### config.mk
export PLATFORM = ihp-sg13g2
export DESIGN_NAME = fetch_unit
export DESIGN_NICKNAME = d
export VERILOG_FILES = /design/src/rtl/fetch_pkg.sv /design/src/rtl/fetch_unit_inst_fifo.sv /design/src/rtl/fetch_unit.sv
export SDC_FILE = /design/constraint.sdc
export NUM_CORES = 1
export LEC_CHECK = 0
export BUFFER_PORTS_ARGS = -buffer_cell sg13g2_buf_2
export CORE_ASPECT_RATIO = 0.8
export CORE_UTILIZATION = 60
export DETAILED_ROUTE_END_ITERATION = 12
export HOLD_SLACK_MARGIN = 0.1
export PLACE_DENSITY = 0.85
export RECOVER_POWER = 100
export SYNTH_ARGS = -nofsm -noshare
export SYNTH_HDL_FRONTEND = slang
export SYNTH_HIERARCHICAL = 1
export SYNTH_SLANG_ARGS = --single-unit
### constraint.sdc
create_clock -name clk -period 2.55 [get_ports clk]
set_clock_uncertainty 0.15 [all_clocks]
set_input_delay 0 -clock clk [delete_from_list [all_inputs] [get_ports clk]]
set_output_delay 0 -clock clk [all_outputs]
set_load 0.1 [all_outputs]
### src/rtl/fetch_pkg.sv
// Shared types and constants for the instruction fetch stage.
package fetch_pkg;

  typedef enum logic [1:0] {
    IDLE    = 2'd0,
    REQ     = 2'd1,
    DISCARD = 2'd2
  } fetch_state_t;

  localparam logic [31:0] INST_BYTES = 32'd4;

  // Buffer entry layout: {pc, inst}
  typedef struct packed {
    logic [31:0] pc;
    logic [31:0] inst;
  } fetch_entry_t;

  // Force a fetch address onto a word boundary.
  function automatic logic [31:0] align_pc(input logic [31:0] pc);
    return {pc[31:2], 2'b00};
  endfunction

endpackage

### src/rtl/fetch_unit_inst_fifo.sv
// Small instruction buffer: power-of-2 depth, {pc, inst} entries,
// wrap-around pointers, flush has priority over push/pop.
module inst_fifo
  import fetch_pkg::*;
#(
  parameter int DEPTH = 2,
  localparam int AW = (DEPTH > 1) ? $clog2(DEPTH) : 1,
  localparam int CW = AW + 1
) (
  input  logic          clk,
  input  logic          rst,
  input  logic          flush,
  input  logic          push,
  input  logic [63:0]   push_data,
  input  logic          pop,
  output logic [63:0]   head,
  output logic [CW-1:0] count
);

  localparam logic [CW-1:0] DEPTH_C = CW'(DEPTH);

  logic [63:0]   mem [DEPTH];
  logic [AW-1:0] wr_ptr, rd_ptr;
  logic          do_push, do_pop;

  // Guards keep the pointers consistent even if a caller misbehaves.
  assign do_pop  = pop && (count != '0);
  assign do_push = push && ((count != DEPTH_C) || do_pop);

  // Head is zero while empty so stale data never reaches the decoder.
  assign head = (count != '0) ? mem[rd_ptr] : '0;

  // Storage array; no reset needed, contents are masked by count.
  always_ff @(posedge clk) begin
    if (do_push && !flush) mem[wr_ptr] <= push_data;
  end

  // Pointer and occupancy bookkeeping.
  always_ff @(posedge clk or posedge rst) begin
    if (rst) begin
      wr_ptr <= '0;
      rd_ptr <= '0;
      count  <= '0;
    end else if (flush) begin
      wr_ptr <= '0;
      rd_ptr <= '0;
      count  <= '0;
    end else begin
      if (do_push) wr_ptr <= wr_ptr + 1'b1;
      if (do_pop)  rd_ptr <= rd_ptr + 1'b1;
      case ({do_push, do_pop})
        2'b10:   count <= count + 1'b1;
        2'b01:   count <= count - 1'b1;
        default: count <= count;
      endcase
    end
  end

endmodule

### src/rtl/fetch_unit.sv
// Instruction fetch: single-outstanding imem reads into a small buffer,
// decoder drains via valid/ready, redirect flushes and restarts.
module fetch_unit
  import fetch_pkg::*;
#(
  parameter logic [31:0] RESET_PC  = 32'h0000_0000,
  parameter int          BUF_DEPTH = 2
) (
  input  logic        clk,
  input  logic        rst,
  output logic        imem_req,
  output logic [31:0] imem_addr,
  input  logic        imem_ack,
  input  logic [31:0] imem_rdata,
  input  logic        redirect,
  input  logic [31:0] redirect_pc,
  output logic        inst_valid,
  input  logic        inst_ready,
  output logic [31:0] inst,
  output logic [31:0] inst_pc
);

  localparam int CW = ((BUF_DEPTH > 1) ? $clog2(BUF_DEPTH) : 1) + 1;
  localparam logic [CW-1:0] DEPTH_C = CW'(BUF_DEPTH);

  fetch_state_t  state, state_nxt;
  logic [31:0]   fetch_pc, fetch_pc_nxt, new_pc;
  logic [CW-1:0] count, cnt_after_pop, cnt_after;
  logic [63:0]   head;
  logic          push, pop;
  fetch_entry_t  push_ent;
  logic          unused_low_bits;

  assign unused_low_bits = &{1'b0, redirect_pc[1:0]};
  assign new_pc          = align_pc(redirect_pc);

  assign inst_valid = (count != '0);
  assign inst_pc    = head[63:32];
  assign inst       = head[31:0];

  assign pop  = inst_valid && inst_ready;
  assign push = (state == REQ) && imem_ack && !redirect;

  assign push_ent.pc   = fetch_pc;
  assign push_ent.inst = imem_rdata;

  // Occupancy projections used to reserve a slot before issuing a request.
  assign cnt_after_pop = count - {{(CW-1){1'b0}}, pop};
  assign cnt_after     = cnt_after_pop + {{(CW-1){1'b0}}, push};

  // Next-state / next-PC; redirect outranks everything in every state.
  always_comb begin
    state_nxt    = state;
    fetch_pc_nxt = fetch_pc;
    case (state)
      IDLE: begin
        if (redirect) begin
          fetch_pc_nxt = new_pc;
          state_nxt    = REQ;
        end else if (cnt_after_pop < DEPTH_C) begin
          state_nxt = REQ;
        end
      end
      REQ: begin
        if (redirect) begin
          fetch_pc_nxt = new_pc;
          // An unacked request must drain before the new PC can go out.
          state_nxt    = imem_ack ? REQ : DISCARD;
        end else if (imem_ack) begin
          fetch_pc_nxt = fetch_pc + INST_BYTES;
          state_nxt    = (cnt_after < DEPTH_C) ? REQ : IDLE;
        end
      end
      DISCARD: begin
        if (redirect) fetch_pc_nxt = new_pc;
        if (imem_ack) state_nxt = redirect ? IDLE : REQ;
      end
      default: state_nxt = IDLE;
    endcase
  end

  // FSM state plus registered memory-side outputs.
  always_ff @(posedge clk or posedge rst) begin
    if (rst) begin
      state     <= IDLE;
      fetch_pc  <= RESET_PC;
      imem_addr <= RESET_PC;
      imem_req  <= 1'b0;
    end else begin
      state    <= state_nxt;
      fetch_pc <= fetch_pc_nxt;
      imem_req <= (state_nxt != IDLE);
      // The old address stays on the bus while a discarded read drains.
      if (state_nxt != DISCARD) imem_addr <= fetch_pc_nxt;
    end
  end

  inst_fifo #(.DEPTH(BUF_DEPTH)) u_fifo (
    .clk       (clk),
    .rst       (rst),
    .flush     (redirect),
    .push      (push),
    .push_data (push_ent),
    .pop       (pop),
    .head      (head),
    .count     (count)
  );

endmodule

# Yosys cells after proc, flatten, opt, wreduce, memory -nomap -nowiden
# Memories as Yosys holds them, arrays and structs flattened.
# Cells that the tools add are included.
[word_totals]
word_cells = 60
mem_bits_rw = 128
regBits = 71
in_bits = 69
mem_count = 1
output_inout_bits = 98
[op_classes]
mux = 22
eq_ne = 6
magnitude_cmp = 2
addsub = 7
n_reduce_logical = 15
[memory_table]
columns = ["name", "words", "word_bits", "read_ports", "rd_clocked_by_memory_dff", "write_ports", "line_no", "source"]
rows = [
  ["u_fifo.mem", 2, 64, 1, 0, 1, "fetch_unit_inst_fifo.sv:22", "logic [63:0] mem [DEPTH];"],
]
[op_table]
columns = ["cell", "count"]
rows = [
  ["2-to-1 mux 32 bit", 3],
  ["2-to-1 mux 64 bit", 1],
  ["case mux 32 bit (2 select lines)", 1],
  ["adder 32 x 3 -> 32 bit (second input constant)", 1],
  ["2-to-1 mux 2 bit", 7],
  ["2-to-1 mux 1 bit", 8],
  ["nonzero test 2 bit", 4],
  ["logical AND 1 bit", 6],
  ["case mux 2 bit (3 select lines)", 1],
  ["== test 2 x 1 -> 1 bit (second input constant)", 2],
  ["== test 2 bit (second input constant)", 2],
  ["less-than comparator 2 bit (second input constant)", 2],
  ["!= test 2 bit (second input constant)", 2],
  ["case mux 2 bit (2 select lines)", 1],
  ["nonzero test 3 bit", 1],
  ["adder 1 bit (second input constant)", 2],
  ["adder 2 x 1 -> 2 bit", 1],
  ["adder 2 x 1 -> 2 bit (second input constant)", 1],
  ["logical NOT 2 bit", 1],
  ["OR reduction 2 bit", 1],
  ["subtractor 2 x 1 -> 2 bit", 1],
  ["subtractor 2 x 1 -> 2 bit (second input constant)", 1],
  ["logical NOT 1 bit", 1],
  ["logical OR 1 bit", 1],
]

# Longest topological paths before layout
# Gate-level depths: netlist (run 1).
[depth]
depth_word = 10
ltp_mapped = 12
mapped_depth_nobuf = 7

# Cells and area by module
# The synthesis (run 1) kept the hierarchy.
[by_module_without_submodules]
columns = ["module", "cells_each", "n_inst", "area_per_inst_um2", "seq_area_each_um2"]
rows = [
  ["inst_fifo", 517, 1, 11318.2, 6466.5],
  ["fetch_unit", 503, 1, 7545.4, 3282.2],
]

# Worst setup path after synthesis (run 1)
# OpenSTA, ideal clock, no wires.
[synth_path]
kind = "reg-to-reg"
from = "register state[1]"
to = "memory u_fifo.mem[1][57]"
arrival_ps = 1444
synth_period_minus_slack_ps = 1716
n_path_buf = 4
path_stages_with_launch = 12
setup_slack_ps = 834
cell_sequence = "dfrbpq_1 > buf_2 > nand2b_1 > buf_1 > nor2_1 > and2_1 > inv_1 > a21oi_2 > and3_1 > buf_8 > buf_8 > mux2_1"
[synth_between]
elab_chain_cells = 7
[synth_rtl]
columns = ["element", "line_no", "source"]
rows = [
  ["from (decl)", "fetch_unit.sv:26", "fetch_state_t state, state_nxt;"],
  ["from (signal assigned)", "fetch_unit.sv:90", "state <= state_nxt;"],
  ["== test 2 x 1 -> 1 bit", "fetch_unit.sv:42", "assign push = (state == REQ) && imem_ack && !redirect;"],
  ["logical AND 1 bit (2 in series)", "fetch_unit.sv:42", ""],
  ["net push", "fetch_unit.sv:30", "logic push, pop;"],
  ["logical AND 1 bit", "fetch_unit_inst_fifo.sv:28", "assign do_push = push && ((count != DEPTH_C) || do_pop);"],
  ["logical AND 1 bit", "fetch_unit_inst_fifo.sv:35", "if (do_push && !flush) mem[wr_ptr] <= push_data;"],
  ["2-to-1 mux 1 bit", "fetch_unit_inst_fifo.sv:35", ""],
  ["2-to-1 mux 1 bit (not written as such)", "fetch_unit_inst_fifo.sv:35", ""],
  ["to (decl)", "fetch_unit_inst_fifo.sv:22", ""],
]
# The timed path passes the listed nets, and every way through them passes these cells.

# Worst setup path in the final report (run 1)
[layout_path]
from = "input port redirect"
to = "register imem_addr[21]"
[layout_rtl]
columns = ["element", "line_no", "source"]
rows = [
  ["from (decl)", "fetch_unit.sv:15", "input logic redirect,"],
  ["2-to-1 mux 32 bit (on tied branches)", "fetch_unit.sv:65, fetch_unit.sv:57, fetch_unit.sv:75", ""],
  ["case mux 32 bit (2 select lines) (*)", "fetch_unit.sv:55", "case (state)"],
  ["net fetch_pc_nxt[21]", "fetch_unit.sv:27", "logic [31:0] fetch_pc, fetch_pc_nxt, new_pc;"],
  ["to (signal assigned)", "fetch_unit.sv:94", "if (state_nxt != DISCARD) imem_addr <= fetch_pc_nxt;"],
  ["to (decl)", "fetch_unit.sv:12", "output logic [31:0] imem_addr,"],
]
# The timed path passes the listed nets; every way through them passes the cells marked *.
# A chain may end at the register's enable or synchronous reset.

==> results, run 1 <==
- The flow ran to the end, but the final reports show violations.
- The checks that failed: fanout limit.
- The final worst hold slack is 0.1370 ns.
- The number of max-cap violations is 0.
- The core outline area is 30650 um^2.
- Measured along the y axis, the die boundary spans 193.6 um.
- Synthesis produced 1020 cells.
- In this run the tightest slew margin relative to its limit is 0.8148.
- In the final layout, the multi-input gates occupy 7936 um^2.
- The actual transition at the worst max-transition pin is 0.4644 ns.
- Setup repair after global routing left no endpoint under its margin.
- After filler insertion, the fill cell instance count of the layout stands at 1183.
- The core utilization of the finished layout is 0.7915.
- The die covers 45160 um^2.
- The sum of routed wire segments on Metal2 is 22.49 mm.
- The first global-routing pass estimated 67.36 mm of wire.
- The sequential cells in the finished layout cover a total of 9749 um^2.
- The total overflow left after global routing is 0.
- Of the cells placed in the final design, the portion with a size suffix greater than 1 is 0.07682.
- The type of the worst min-delay path is reg2reg.
- The mean routed wirelength per cell is 29.13 um.
- From left edge to right edge, the die measures 233.2 um.
- The H-tree was split into 5 levels.
- For this design the top-level I/O count stands at 167.
- The number of tap cells inserted is 0.
- The number of antenna cells inserted is 0.
- STA classifies the critical path endpoint as a flop.
- Clock-pin slew was measured on the worst setup and hold paths at 0.03 ns.
- For this configuration, the core starts out at a cell density of 0.6155.
- The max-fanout violation count is 1.
- Counting stages on the worst path, the most repeated cell is buf_1.
- The clock latency of the later-clocked register in the worst-skew pair is 0.37 ns.
- Setup violations remaining at the end of the flow were counted as 0.
- The count of TritonRoute iterations in the first routing pass is 5.
- The tree is rooted in a buf_8.
- The routed design uses 18.62 mm of Metal3 wire.
- Across every metal layer, demand over resource in global routing totals 0.1293.
- Counting I/O delays and the setup requirement, the final critical path takes 2.270 ns.
- The detailed router placed 9323 vias in this run.
- The count of input and output buffers is 164.
- TritonCTS created 49 clock buffers.
- Traced cell by cell, the critical path runs through dlygate4sd3_1 > buf_1 > buf_1 > buf_1 > buf_1 > nor2b_1 > o21ai_1 > dlygate4sd3_1 > o21ai_1 > a221oi_1 > dlygate4sd3_1 > mux2_1.
- In the detailed route, the total length drawn on Metal4 is 2.785 mm.
- Entering global routing, the biggest net connects 17 pins.
- The net count of the finished layout is 1574.
- The max-slew violation count is 0.
- Once detail routing completed, the nets flagged for antenna violations numbered 0.
- Dividing the detail-routed via count by the number of cells gives 6.174.
- In this run, distinct cell masters in the synthesized netlist total 34.
- The number of setup buffers added after CTS is 0.
- The DRC violation count after routing is 0.
- Of the available clock period, the critical path in the final layout requires 0.8901.
- The highest routing layer actually used is Metal5.
- The master of the slowest instance on the critical path is dlygate4sd3_1.
- The count of cells resized by post-cts repair is 0.
- For the worst setup path, the data required time is 2.65 ns.
- The initial antenna violation count is 0.
- The mapped netlist covers 18860 um^2.
- In this run the core area contains 41 standard-cell rows.
- The upper clock frequency limit is 440.6 MHz.
- The largest incremental delay on the critical path is 0.42 ns.
- The final routed wirelength across all metal layers is 43.98 mm.
- The sink count of the clock tree is 199.
- Yosys printed 4 warnings.
- The maximum vdd ir drop is 0.009639 V.
- The synthesized flop and latch total is 199.
- The global placer's final weighted congestion is 0.5200.
- Relative to the synthesized area, the layout overhead comes to 28.59%.
- The first-iteration detailed-routing DRC count is 657.
- The static leakage is 594.9 nW.
- The mean instance size in the synthesized netlist is 18.49 um^2.
- The arrival time of the worst setup path is 2.37 ns.
- The biggest fanout along the worst timing path is 7.
- The buffer depth of the longest clock path is 3.
- The count of final hold-check violations was 0.
- For this design, the CTS-stage hold fixing added 115 buffers.
- The path type of the worst setup path is in2reg.
- The power per unit of standard cell area is 452.4 nW/um^2.
- The HPWL after detailed placement is 29.39 mm.
- The via count of the first global-routing pass is 9189.
- TritonCTS built the clock tree.
- The total negative slack is 0 ns.
- STA classifies the critical path startpoint as an input port.
- For this run, the register share of the synthesized area comes to 0.5168.
-- cell usage after synthesis, drive strengths merged --
master	number	share of area
mux2	157	0.15
o21ai	40	0.019
nand3b	2	0.0013
or2	9	0.0043
inv	31	0.0089
and4	2	0.0015
a22oi	19	0.011
nand2	103	0.040
nor2	55	0.022
nor2b	12	0.0058
tiehi	1	0.00038
a21oi	96	0.046
and3	16	0.011
nand3	20	0.0096
nand2b	85	0.041
dfrbpq	199	0.52
nor4	9	0.0052
nor3	13	0.0070
buf	75	0.052
and2	25	0.012
or4	4	0.0031
a21o	13	0.0088
xnor2	4	0.0031
a221oi	10	0.0077
or3	1	0.00067
xor2	1	0.00077
nand4	18	0.010
-- registers in the layout (all words and copies together), names as in the netlist --
register,cells
state,2
u_fifo/rd_ptr,1
u_fifo/mem,128
imem_addr,32
imem_req,1
u_fifo/wr_ptr,1
u_fifo/count,2
fetch_pc,32
-- cell usage in the layout, fill, tap and decap left out, types with 40 or more instances in the layout --
cell type	netlist	routed
buf_1	45	202
tiehi	1	128
nor2_1	53	53
mux2_1	157	157
dfrbpq_1	199	199
a21oi_1	95	96
dlygate4sd3_1	0	115
nand2b_1	85	85
nand2_1	103	103
o21ai_1	40	40
buf_2	10	65
-- layer usage --
metal,global-route usage,vias to the layer above
Metal5,0,-
Metal2,0.3401,4299
Metal4,0.004363,10
Metal1,-,4530
Metal3,0.1912,484
-- path summary, 6_finish.rpt --
check | start | slack, ns | end | depth (start not counted)
worst max-delay path | redirect | 0.28 | imem_addr[21]$_DFFE_PP0P_ | 12
worst min-delay path | imem_addr[6]$_DFFE_PP0P_ | 0.14 | imem_addr[6]$_DFFE_PP0P_ | 2
worst max register to register | fetch_pc[6]$_DFF_PP0_ | 0.30 | fetch_pc[23]$_DFF_PP0_ | 7
worst min register to register | imem_addr[6]$_DFFE_PP0P_ | 0.14 | imem_addr[6]$_DFFE_PP0P_ | 2
max in group asynchronous | rst | 1.22 | fetch_pc[8]$_DFF_PP0_ | 6
min in group asynchronous | rst | 0.16 | u_fifo/count[1]$_DFFE_PP0P_ | 3
-- cell families after synthesis --
group | share of synthesized area
other | 0.0003847
and+or+nand+nor | 0.1738
AOI/OAI and AO/OA | 0.09307
DFF | 0.5168
muxes | 0.1510
buffers and inverters | 0.06108
xor gates and xnor gates | 0.003847
-- power by group --
part | switching (W) | total, W | internal (W)
clock | 0.000965 | 0.00284 | 0.00187
combinational | 0.00148 | 0.00232 | 0.000840
sequential | 0.000418 | 0.00582 | 0.00540
total | 0.00286 | 0.0110 | 0.00811
-- through the flow --
step,instance area (um^2),cells,total power (W),setup slack (ns)
finish,24260,1510,0.01097,0.2803
global placement,21080,1339,0.007898,0.6368
detailed placement,21080,1339,0.007985,0.5947
floorplan,19790,1147,0.007449,0.8339
CTS,24500,1510,0.01094,0.4364
global route,24260,1510,0.01134,0.1281
-- area by class of cell --
type,count,share of cell area
multi-input cells,714,0.3272
flip-flops and latches,199,0.4019
tie cells,128,0.03829
clock inverters,7,0.001571
repair buffers,382,0.1622
clock buffers,49,0.06200
inverters,31,0.006956
-- critical path: cells and delay by family --
kind                   cells  cell delay (ns)
multiplexers               1             0.12
buffers and inverters      7             1.92
AND/OR/NAND/NOR            1             0.15
AO/OA/AOI/OAI              3             0.19
No activity file was read; power rests on OpenSTA's default activity.
==> inputs of run 2 (changes only) <==
--- a/config.mk
+++ b/config.mk
@@ -7,10 +7,10 @@
 export LEC_CHECK = 0
 export BUFFER_PORTS_ARGS = -buffer_cell sg13g2_buf_2
 export CORE_ASPECT_RATIO = 0.8
-export CORE_UTILIZATION = 60
+export CORE_UTILIZATION = 50
 export DETAILED_ROUTE_END_ITERATION = 12
 export HOLD_SLACK_MARGIN = 0.1
-export PLACE_DENSITY = 0.85
+export PLACE_DENSITY = 0.73
 export RECOVER_POWER = 100
 export SYNTH_ARGS = -nofsm -noshare
 export SYNTH_HDL_FRONTEND = slang
==> results, run 2 (synthesis results as in run 1) <==
- The run finished, with violations left.
- The checks that failed: fanout limit.
- The largest incremental delay on the critical path is 0.30 ns (-0.12 ns).
- The most frequent standard cell in the layout excluding fill and tap cells is buf_1.
- The proportion of power drawn by the clock network was 0.260 (+0.002).
- The mean number of vias per cell came to 5.784 (-6.3%).
- The fill cell total of the finished layout was 1752 (+48%).
- The actual transition at the worst max-transition pin came to 0.4699 ns (+0.005466 ns).
- The global placer's final weighted congestion was 0.5358 (+3.0%).
- The number of cells on the worst reg-to-reg path came to 9 (+2).
- The max-fanout violation count is 1 (unchanged).
- TritonCTS built the clock tree.
- The routed length on Metal4 is 1.151 mm (-59%).
- The switching portion of total power came to 0.2546 (-0.006228).
- The pin count of the biggest net entering global routing is 17 (unchanged).
- The portion of total power attributed to sequential cells is 0.533 (+0.003).
- The termination of the worst setup path is u_fifo/mem[1][18]$_DFFE_PP_.
- The I/O pin count is 167 (unchanged).
- The number of buffers and inverters on the critical path is 3 (-4).
- The depth of the critical timing path with buffers and inverters included was 9 (-3).
- The biggest fanout along the worst timing path is 8 (+1).
- The initial antenna violation count is 0 (unchanged).
- The slowest stage of the critical path is the and3_1 cell.
- The final period demand of the worst path is 2.265 ns (-0.004219 ns).
- The count of TritonRoute iterations in the first routing pass is 7 (+2).
- The CTS clock-pin slew for the worst setup and hold paths was 0.03 ns (about the same).
- The timing startpoint of the critical path is state[1]$_DFF_PP0_.
- The fraction of power consumed by combinational cells is 0.207 (-0.004).
- The buffer depth of the longest clock path was 3 (unchanged).
- The library cells used most frequently in the layout, excluding fill and tap cells, are buf_1 (204), dfrbpq_1 (199), mux2_1 (157), tiehi (128), dlygate4sd3_1 (113).
- The HPWL after detailed placement is 29.95 mm (+1.9%).
- The upper clock frequency limit came to 441.4 MHz (+0.19%).
- The total routing resource utilization after global routing is 0.1003 (-0.02906).
- The critical register-to-register path startpoint is state[1]$_DFF_PP0_.
- The sink count of the clock tree is 199 (unchanged).
- The total negative slack is 0 ns (unchanged).
- The mean routed wirelength per cell was 26.58 um (-8.7%).
- The die area came to 52630 um^2 (+17%).
- The static leakage is 969.8 nW (+63%).
- The first-pass GRT wire length came to 61.79 mm (-8.3%).
- Setup repair after global routing left no endpoint under its margin.
- The endpoint of the most critical register-to-register path is u_fifo/mem[1][18]$_DFFE_PP_.
- The setup slack on the worst flop-to-flop path is 0.28 ns (-0.02 ns).
- The maximum vdd ir drop is 0.008919 V (-7.5%).
- The H-tree depth reported by CTS is 5 (unchanged).
- Broken down by cell family, the worst path's largest delay share belongs to simple AND/OR/NAND/NOR gates.
- The leftover overflow at the end of global routing came to 0 (unchanged).
- The number of antenna cells inserted is 0 (unchanged).
- The count of final hold-check violations is 0 (unchanged).
- The number of tap cells inserted is 0 (unchanged).
- The number of endpoints failing setup at the final stage is 0 (unchanged).
- The chip width came to 252.2 um (+8.1%).
- The clock latency of the later-clocked register in the worst-skew pair is 0.39 ns (+0.02 ns).
- The area added between synthesis and finish is 28.54% (about the same).
- The DRC violation count after routing was 0 (unchanged).
- The data required time of the worst path is 2.66 ns (about the same).
- The total number of vias is 8734 (-6.3%).
- The largest registers in the layout are u_fifo/mem: 128 flops, fetch_pc: 32 flops, imem_addr: 32 flops.
- The count of input and output buffers came to 164 (unchanged).
- The tree is rooted in a buf_8.
- The arrival time of the worst setup path is 2.38 ns (about the same).
- The final layout net count is 1574 (unchanged).
- The critical path is of the reg2reg type.
- Walking the worst path, the cells encountered are nand2b_1 > nor2_1 > and2_1 > inv_1 > a21oi_1 > and3_1 > buf_1 > buf_1 > mux2_1.
- The sum of Metal3 wire segment lengths after detailed routing came to 18.22 mm (-2.2%).
- The max-slew violation count is 0 (unchanged).
- The number of clock buffers inserted by TritonCTS was 49 (unchanged).
- The reported net switching power is 0.002764 W (-3.4%).
- The largest register by flop count is u_fifo/mem.
- The number of setup buffers added after CTS came to 0 (unchanged).
- The number of flip-flops under the largest register name is 128 (unchanged).
- The die extent in y is 208.7 um (+7.8%).
- The fraction of final layout cells sized beyond drive strength 1 is 0.07748 (+0.0006623).
- The tightest min-delay check is of the in2reg type.
- The total internal power is 0.008092 W (-0.24%).
- The effective utilization at floorplan came to 0.5123 (-0.1032).
- STA classifies the critical path startpoint as a flop.
- The number of max-cap violations is 0 (unchanged).
- The first-iteration detailed-routing DRC count was 398 (-39%).
- The power per unit of standard cell area is 447.8 nW/um^2 (-1.0%).
- The worst max-slew margin expressed relative to the limit is 0.8126 (-0.002180).
- The core outline area is 36820 um^2 (+20%).
- The floorplan row count is 45 (+9.8%).
- The via count of the first global-routing pass is 9061 (-1.4%).
- The part of the cycle the worst path needs came to 0.8884 (-0.001655).
- The most frequent cell on the critical path is buf_1.
- The total power of the final layout came to 0.01086 W (-1.1%).
- The sum of routed wire segments on Metal2 is 20.71 mm (-7.9%).
- The final routed wirelength across all metal layers is 40.13 mm (-8.7%).
- The remaining antenna violation count was 0 (unchanged).
- The worst setup path is captured at a flop.
[run 2: changes by cell type in the layout (fill, tap and decap cells not counted)]
| cell | change |
|---|---|
| nor3_2 | +1 |
| nor3_1 | -1 |
| dlygate4sd3_1 | -2 |
| buf_1 | +2 |
[run 2: how the worst min path moves through the flow]
stage | startpoint | endpoint | slack, ns | depth (start not counted)
2_1_floorplan | redirect | u_fifo/count[0]$_DFFE_PP0P_ | -0.09 | 1
3_3_place_gp | imem_rdata[26] | u_fifo/mem[1][26]$_DFFE_PP_ | 0.05 | 2
3_5_place_dp | imem_rdata[23] | u_fifo/mem[1][23]$_DFFE_PP_ | 0.05 | 2
4_1_cts | redirect_pc[6] | fetch_pc[6]$_DFF_PP0_ | 0.10 | 6
5_1_grt | redirect_pc[8] | fetch_pc[8]$_DFF_PP0_ | 0.11 | 6
6_report | redirect_pc[23] | fetch_pc[23]$_DFF_PP0_ | 0.13 | 4
[run 2: what timing repair did]
action | in CTS | in global routing
endpoints found under the hold margin | 151 | 5
resized for setup | 0 | 0
hold buffers | 109 | 4
[run 2: worst min-delay path, stage by stage]
cell	delay [ns]
dlygate4sd3_1	0.35
buf_2	0.08
a22oi_1	0.07
a21oi_1	0.08
[run 2: final cells by class]
class,count,area (um^2),share of cell area
Sequential cell,199,9749,0.4021
Multi-Input combinational cell,714,7943,0.3276
Timing Repair Buffer,382,3915,0.1615
Clock buffer,49,1504,0.06203
Tie cell,128,929.0,0.03831
Inverter,31,168.7,0.006959
Clock inverter,7,38.10,0.001571
[run 2: through the flow]
stage	cells	utilization	setup WS (ns)	hold slack (ns)	instance area, um^2
2_1_floorplan	1147	-	0.8339	-0.09415	19790
3_3_place_gp	1341	0.5727	0.5891	0.04737	21090
3_5_place_dp	1341	0.5727	0.5452	0.04815	21090
4_1_cts	1506	0.6629	0.3707	0.1007	24410
5_1_grt	1510	0.6585	0.1328	0.1115	24250
6_report	1510	0.6585	0.2845	0.1320	24250
[run 2: power by group through the flow]
stage | registers (W) | clock network [W] | logic [W]
final | 0.00579 | 0.00282 | 0.00225
after global routing | 0.00586 | 0.00299 | 0.00241
after CTS | 0.00579 | 0.00285 | 0.00230
after detailed placement | 0.00583 | 0 | 0.00216
after global placement | 0.00580 | 0 | 0.00213
after floorplan | 0.00610 | 0 | 0.00135
[run 2: metal layers]
layer / part of all wire / track usage
Metal2: 0.52 / 0.2446
Metal4: 0.029 / 0.001193
Metal5: 0.0014 / 0
Metal3: 0.45 / 0.1650
==> inputs of run 3 (changes only) <==
==> constraint.sdc (replaced) <==
create_clock -name clk -period 2.5 [get_ports clk]
set_clock_uncertainty 0.15 [all_clocks]
set_input_delay 0 -clock clk [delete_from_list [all_inputs] [get_ports clk]]
set_output_delay 0 -clock clk [all_outputs]
set_load 0.1 [all_outputs]
==> results, run 3 (synthesis results as in run 1) <==
- The H-tree depth reported by CTS is 5 (unchanged).
- The total routing resource utilization after global routing came to 0.1030 (+0.002731).
- The max-fanout violation count is 1 (unchanged).
- The library cell used as clock root buffer is buf_8.
- The data required time of the worst path is 2.61 ns (-0.05 ns).
- The pin count of the biggest net entering global routing was 17 (unchanged).
- The via count of the first global-routing pass is 9207 (+1.6%).
- The fraction of power consumed by combinational cells is 0.208 (about the same).
- The cell count after placement was 1344 (+0.22%).
- The most frequent cell on the critical path is buf_1.
- The count of TritonRoute iterations in the first routing pass is 4 (-3).
- The mean routed wirelength per cell is 27.05 um (+1.8%).
- The total power of the final layout came to 0.01112 W (+2.4%).
- On the critical path, the stage with the largest delay is an instance of and3_1.
- The number of tap cells inserted was 0 (unchanged).
- The DRC violation count after routing is 0 (unchanged).
- The largest registers in the layout are u_fifo/mem: 128 flops, fetch_pc: 32 flops, imem_addr: 32 flops.
- The mean number of vias per cell is 5.828 (+0.76%).
- The type of destination of the critical path is a flop.
- The fill cell total of the finished layout was 1782 (+1.7%).
- The final period demand of the worst path is 2.265 ns (-0.0002520 ns).
- The path type of the worst setup path is reg2reg.
- The portion of total power attributed to sequential cells is 0.531 (-0.002).
- The effective utilization at floorplan is 0.5123 (unchanged).
- The number of max-cap violations is 0 (unchanged).
- The die extent in y is 208.7 um (unchanged).
- The count of final hold-check violations was 0 (unchanged).
- The remaining antenna violation count is 0 (unchanged).
- The total negative slack is 0 ns (unchanged).
- The area added between synthesis and finish is 28.59% (about the same).
- The total internal power came to 0.008257 W (+2.0%).
- The final reports fail on fanout limit.
- The reported net switching power is 0.002861 W (+3.5%).
- The flow ran to the end, but the final reports show violations.
- The biggest fanout along the worst timing path is 8 (unchanged).
- The arrival time of the worst setup path came to 2.37 ns (about the same).
- The number of setup buffers added after CTS came to 0 (unchanged).
- The leftover overflow at the end of global routing came to 0 (unchanged).
- The CTS clock-pin slew for the worst setup and hold paths is 0.03 ns (about the same).
- The number of flip-flops under the largest register name is 128 (unchanged).
- The final cell count without fillers came to 1512 (+0.13%).
- The chip width is 252.2 um (unchanged).
- The clock latency of the later-clocked register in the worst-skew pair is 0.38 ns (about the same).
- The core outline area came to 36820 um^2 (unchanged).
- The maximum vdd ir drop is 0.01138 V (+28%).
- The number of clock buffers inserted by TritonCTS is 49 (unchanged).
- The launching element type of the critical path is a flop.
- The sink count of the clock tree came to 199 (unchanged).
- The buffer depth of the longest clock path is 3 (unchanged).
- The first-iteration detailed-routing DRC count is 501 (+26%).
- The global placer's final weighted congestion is 0.5369 (+0.21%).
- The initial antenna violation count is 0 (unchanged).
- The final routed wirelength across all metal layers was 40.90 mm (+1.9%).
- The number of antenna cells inserted was 0 (unchanged).
- The total number of vias came to 8812 (+0.89%).
- The fraction of final layout cells sized beyond drive strength 1 is 0.07870 (+0.001220).
- The upper clock frequency limit is 441.5 MHz (about the same).
- The switching portion of total power came to 0.2573 (+0.002737).
- The critical path goes through nand2b_1 > nor2_1 > and2_1 > inv_1 > a21oi_1 > and3_1 > buf_1 > buf_1 > mux2_1.
- The worst max-slew margin expressed relative to the limit is 0.8032 (-0.009387).
- The max-slew violation count is 0 (unchanged).
- In the layout the commonest cells are buf_1 (205), dfrbpq_1 (199), mux2_1 (157), tiehi (128), dlygate4sd3_1 (112).
- The final layout net count came to 1576 (+0.13%).
- Setup repair after global routing left no endpoint under its margin.
- More flip-flops sit in one register than any other, and that register is u_fifo/mem.
- The I/O pin count is 167 (unchanged).
- The power per unit of standard cell area is 458.4 nW/um^2 (+2.4%).
- The HPWL after detailed placement was 30.22 mm (+0.90%).
- The part of the cycle the worst path needs was 0.9061 (+0.01767).
- The static leakage came to 958.9 nW (-1.1%).
- The core utilization of the finished layout was 0.6587 (about the same).
- The actual transition at the worst max-transition pin is 0.4934 ns (+0.02354 ns).
- The count of input and output buffers came to 164 (unchanged).
- The largest incremental delay on the critical path was 0.29 ns (about the same).
- The proportion of power drawn by the clock network is 0.261 (about the same).
- The CTS tree is built.
- The floorplan row count is 45 (unchanged).
- The first-pass GRT wire length is 63.50 mm (+2.8%).
- The die area is 52630 um^2 (unchanged).
- The number of endpoints failing setup at the final stage is 0 (unchanged).
- The type of the worst min-delay path is in2reg.
- The most frequent standard cell in the layout excluding fill and tap cells is buf_1.
-- run 3: cell count changes in the layout (fill, tap and decap cells not counted) --
cell           before  now
dlygate4sd3_1     113  112
buf_1             204  205
buf_2              65   67
-- run 3: cell type report --
cell class	instances	area, um^2	share of cell area
flip-flops and latches	199	9749	0.4019
multi-input cells	714	7943	0.3275
repair buffers	384	3925	0.1618
clock buffers	49	1504	0.06201
tie cells	128	929.0	0.03830
inverters	31	168.7	0.006956
clock inverters	7	38.10	0.001571
-- run 3: power groups by stage --
stage	registers [W]	clock network, W	logic (W)
after detailed placement	0.00595	0	0.00221
after CTS	0.00591	0.00292	0.00235
after global placement	0.00592	0	0.00217
after floorplan	0.00622	0	0.00138
after global routing	0.00598	0.00305	0.00247
final	0.00590	0.00291	0.00231
-- run 3: worst max-delay path, delay by kind of cell, from the launching register on --
| kind | cells | cell delay [ns] |
|---|---|---|
| simple gates | 4 | 0.85 |
| buf+inv | 3 | 0.57 |
| flops | 1 | 0.25 |
| compound gates | 1 | 0.13 |
| mux | 1 | 0.21 |
-- run 3: what timing repair did --
action	4_1_cts	5_1_grt
setup endpoints to repair	0	0
gates resized for setup	0	0
endpoints found under the hold margin	153	0
hold buffers	112	0
-- run 3: stage by stage --
step / hold WS [ns] / setup WS (ns) / cell area (um^2)
after floorplan: -0.09415 / 0.7839 / 19790
after global placement: 0.04616 / 0.4446 / 21110
after detailed placement: 0.04859 / 0.3759 / 21110
after CTS: 0.1006 / 0.2628 / 24480
after global routing: 0.1261 / 0.04346 / 24260
final: 0.1214 / 0.2348 / 24260
-- run 3: path summary, 6_finish.rpt --
path                                      startpoint                           to  slack [ns]  cells after the start
min reg2reg                imem_addr[12]$_DFFE_PP0P_    imem_addr[12]$_DFFE_PP0P_        0.14                      2
max in group asynchronous                        rst    imem_addr[14]$_DFFE_PP0P_        1.18                      6
max reg2reg                       state[1]$_DFF_PP0_  u_fifo/mem[1][41]$_DFFE_PP_        0.23                      9
min                                  redirect_pc[23]       fetch_pc[23]$_DFF_PP0_        0.12                      4
min in group asynchronous                        rst  u_fifo/count[1]$_DFFE_PP0P_        0.20                      3
max                               state[1]$_DFF_PP0_  u_fifo/mem[1][41]$_DFFE_PP_        0.23                      9
-- run 3: layer usage --
layer,vias to the layer above,GRT usage,wire (um)
Metal5,-,0,90
Metal4,11,0.0004261,1352
Metal3,251,0.1699,18510
Metal2,4009,0.2515,20940
Metal1,4541,-,-
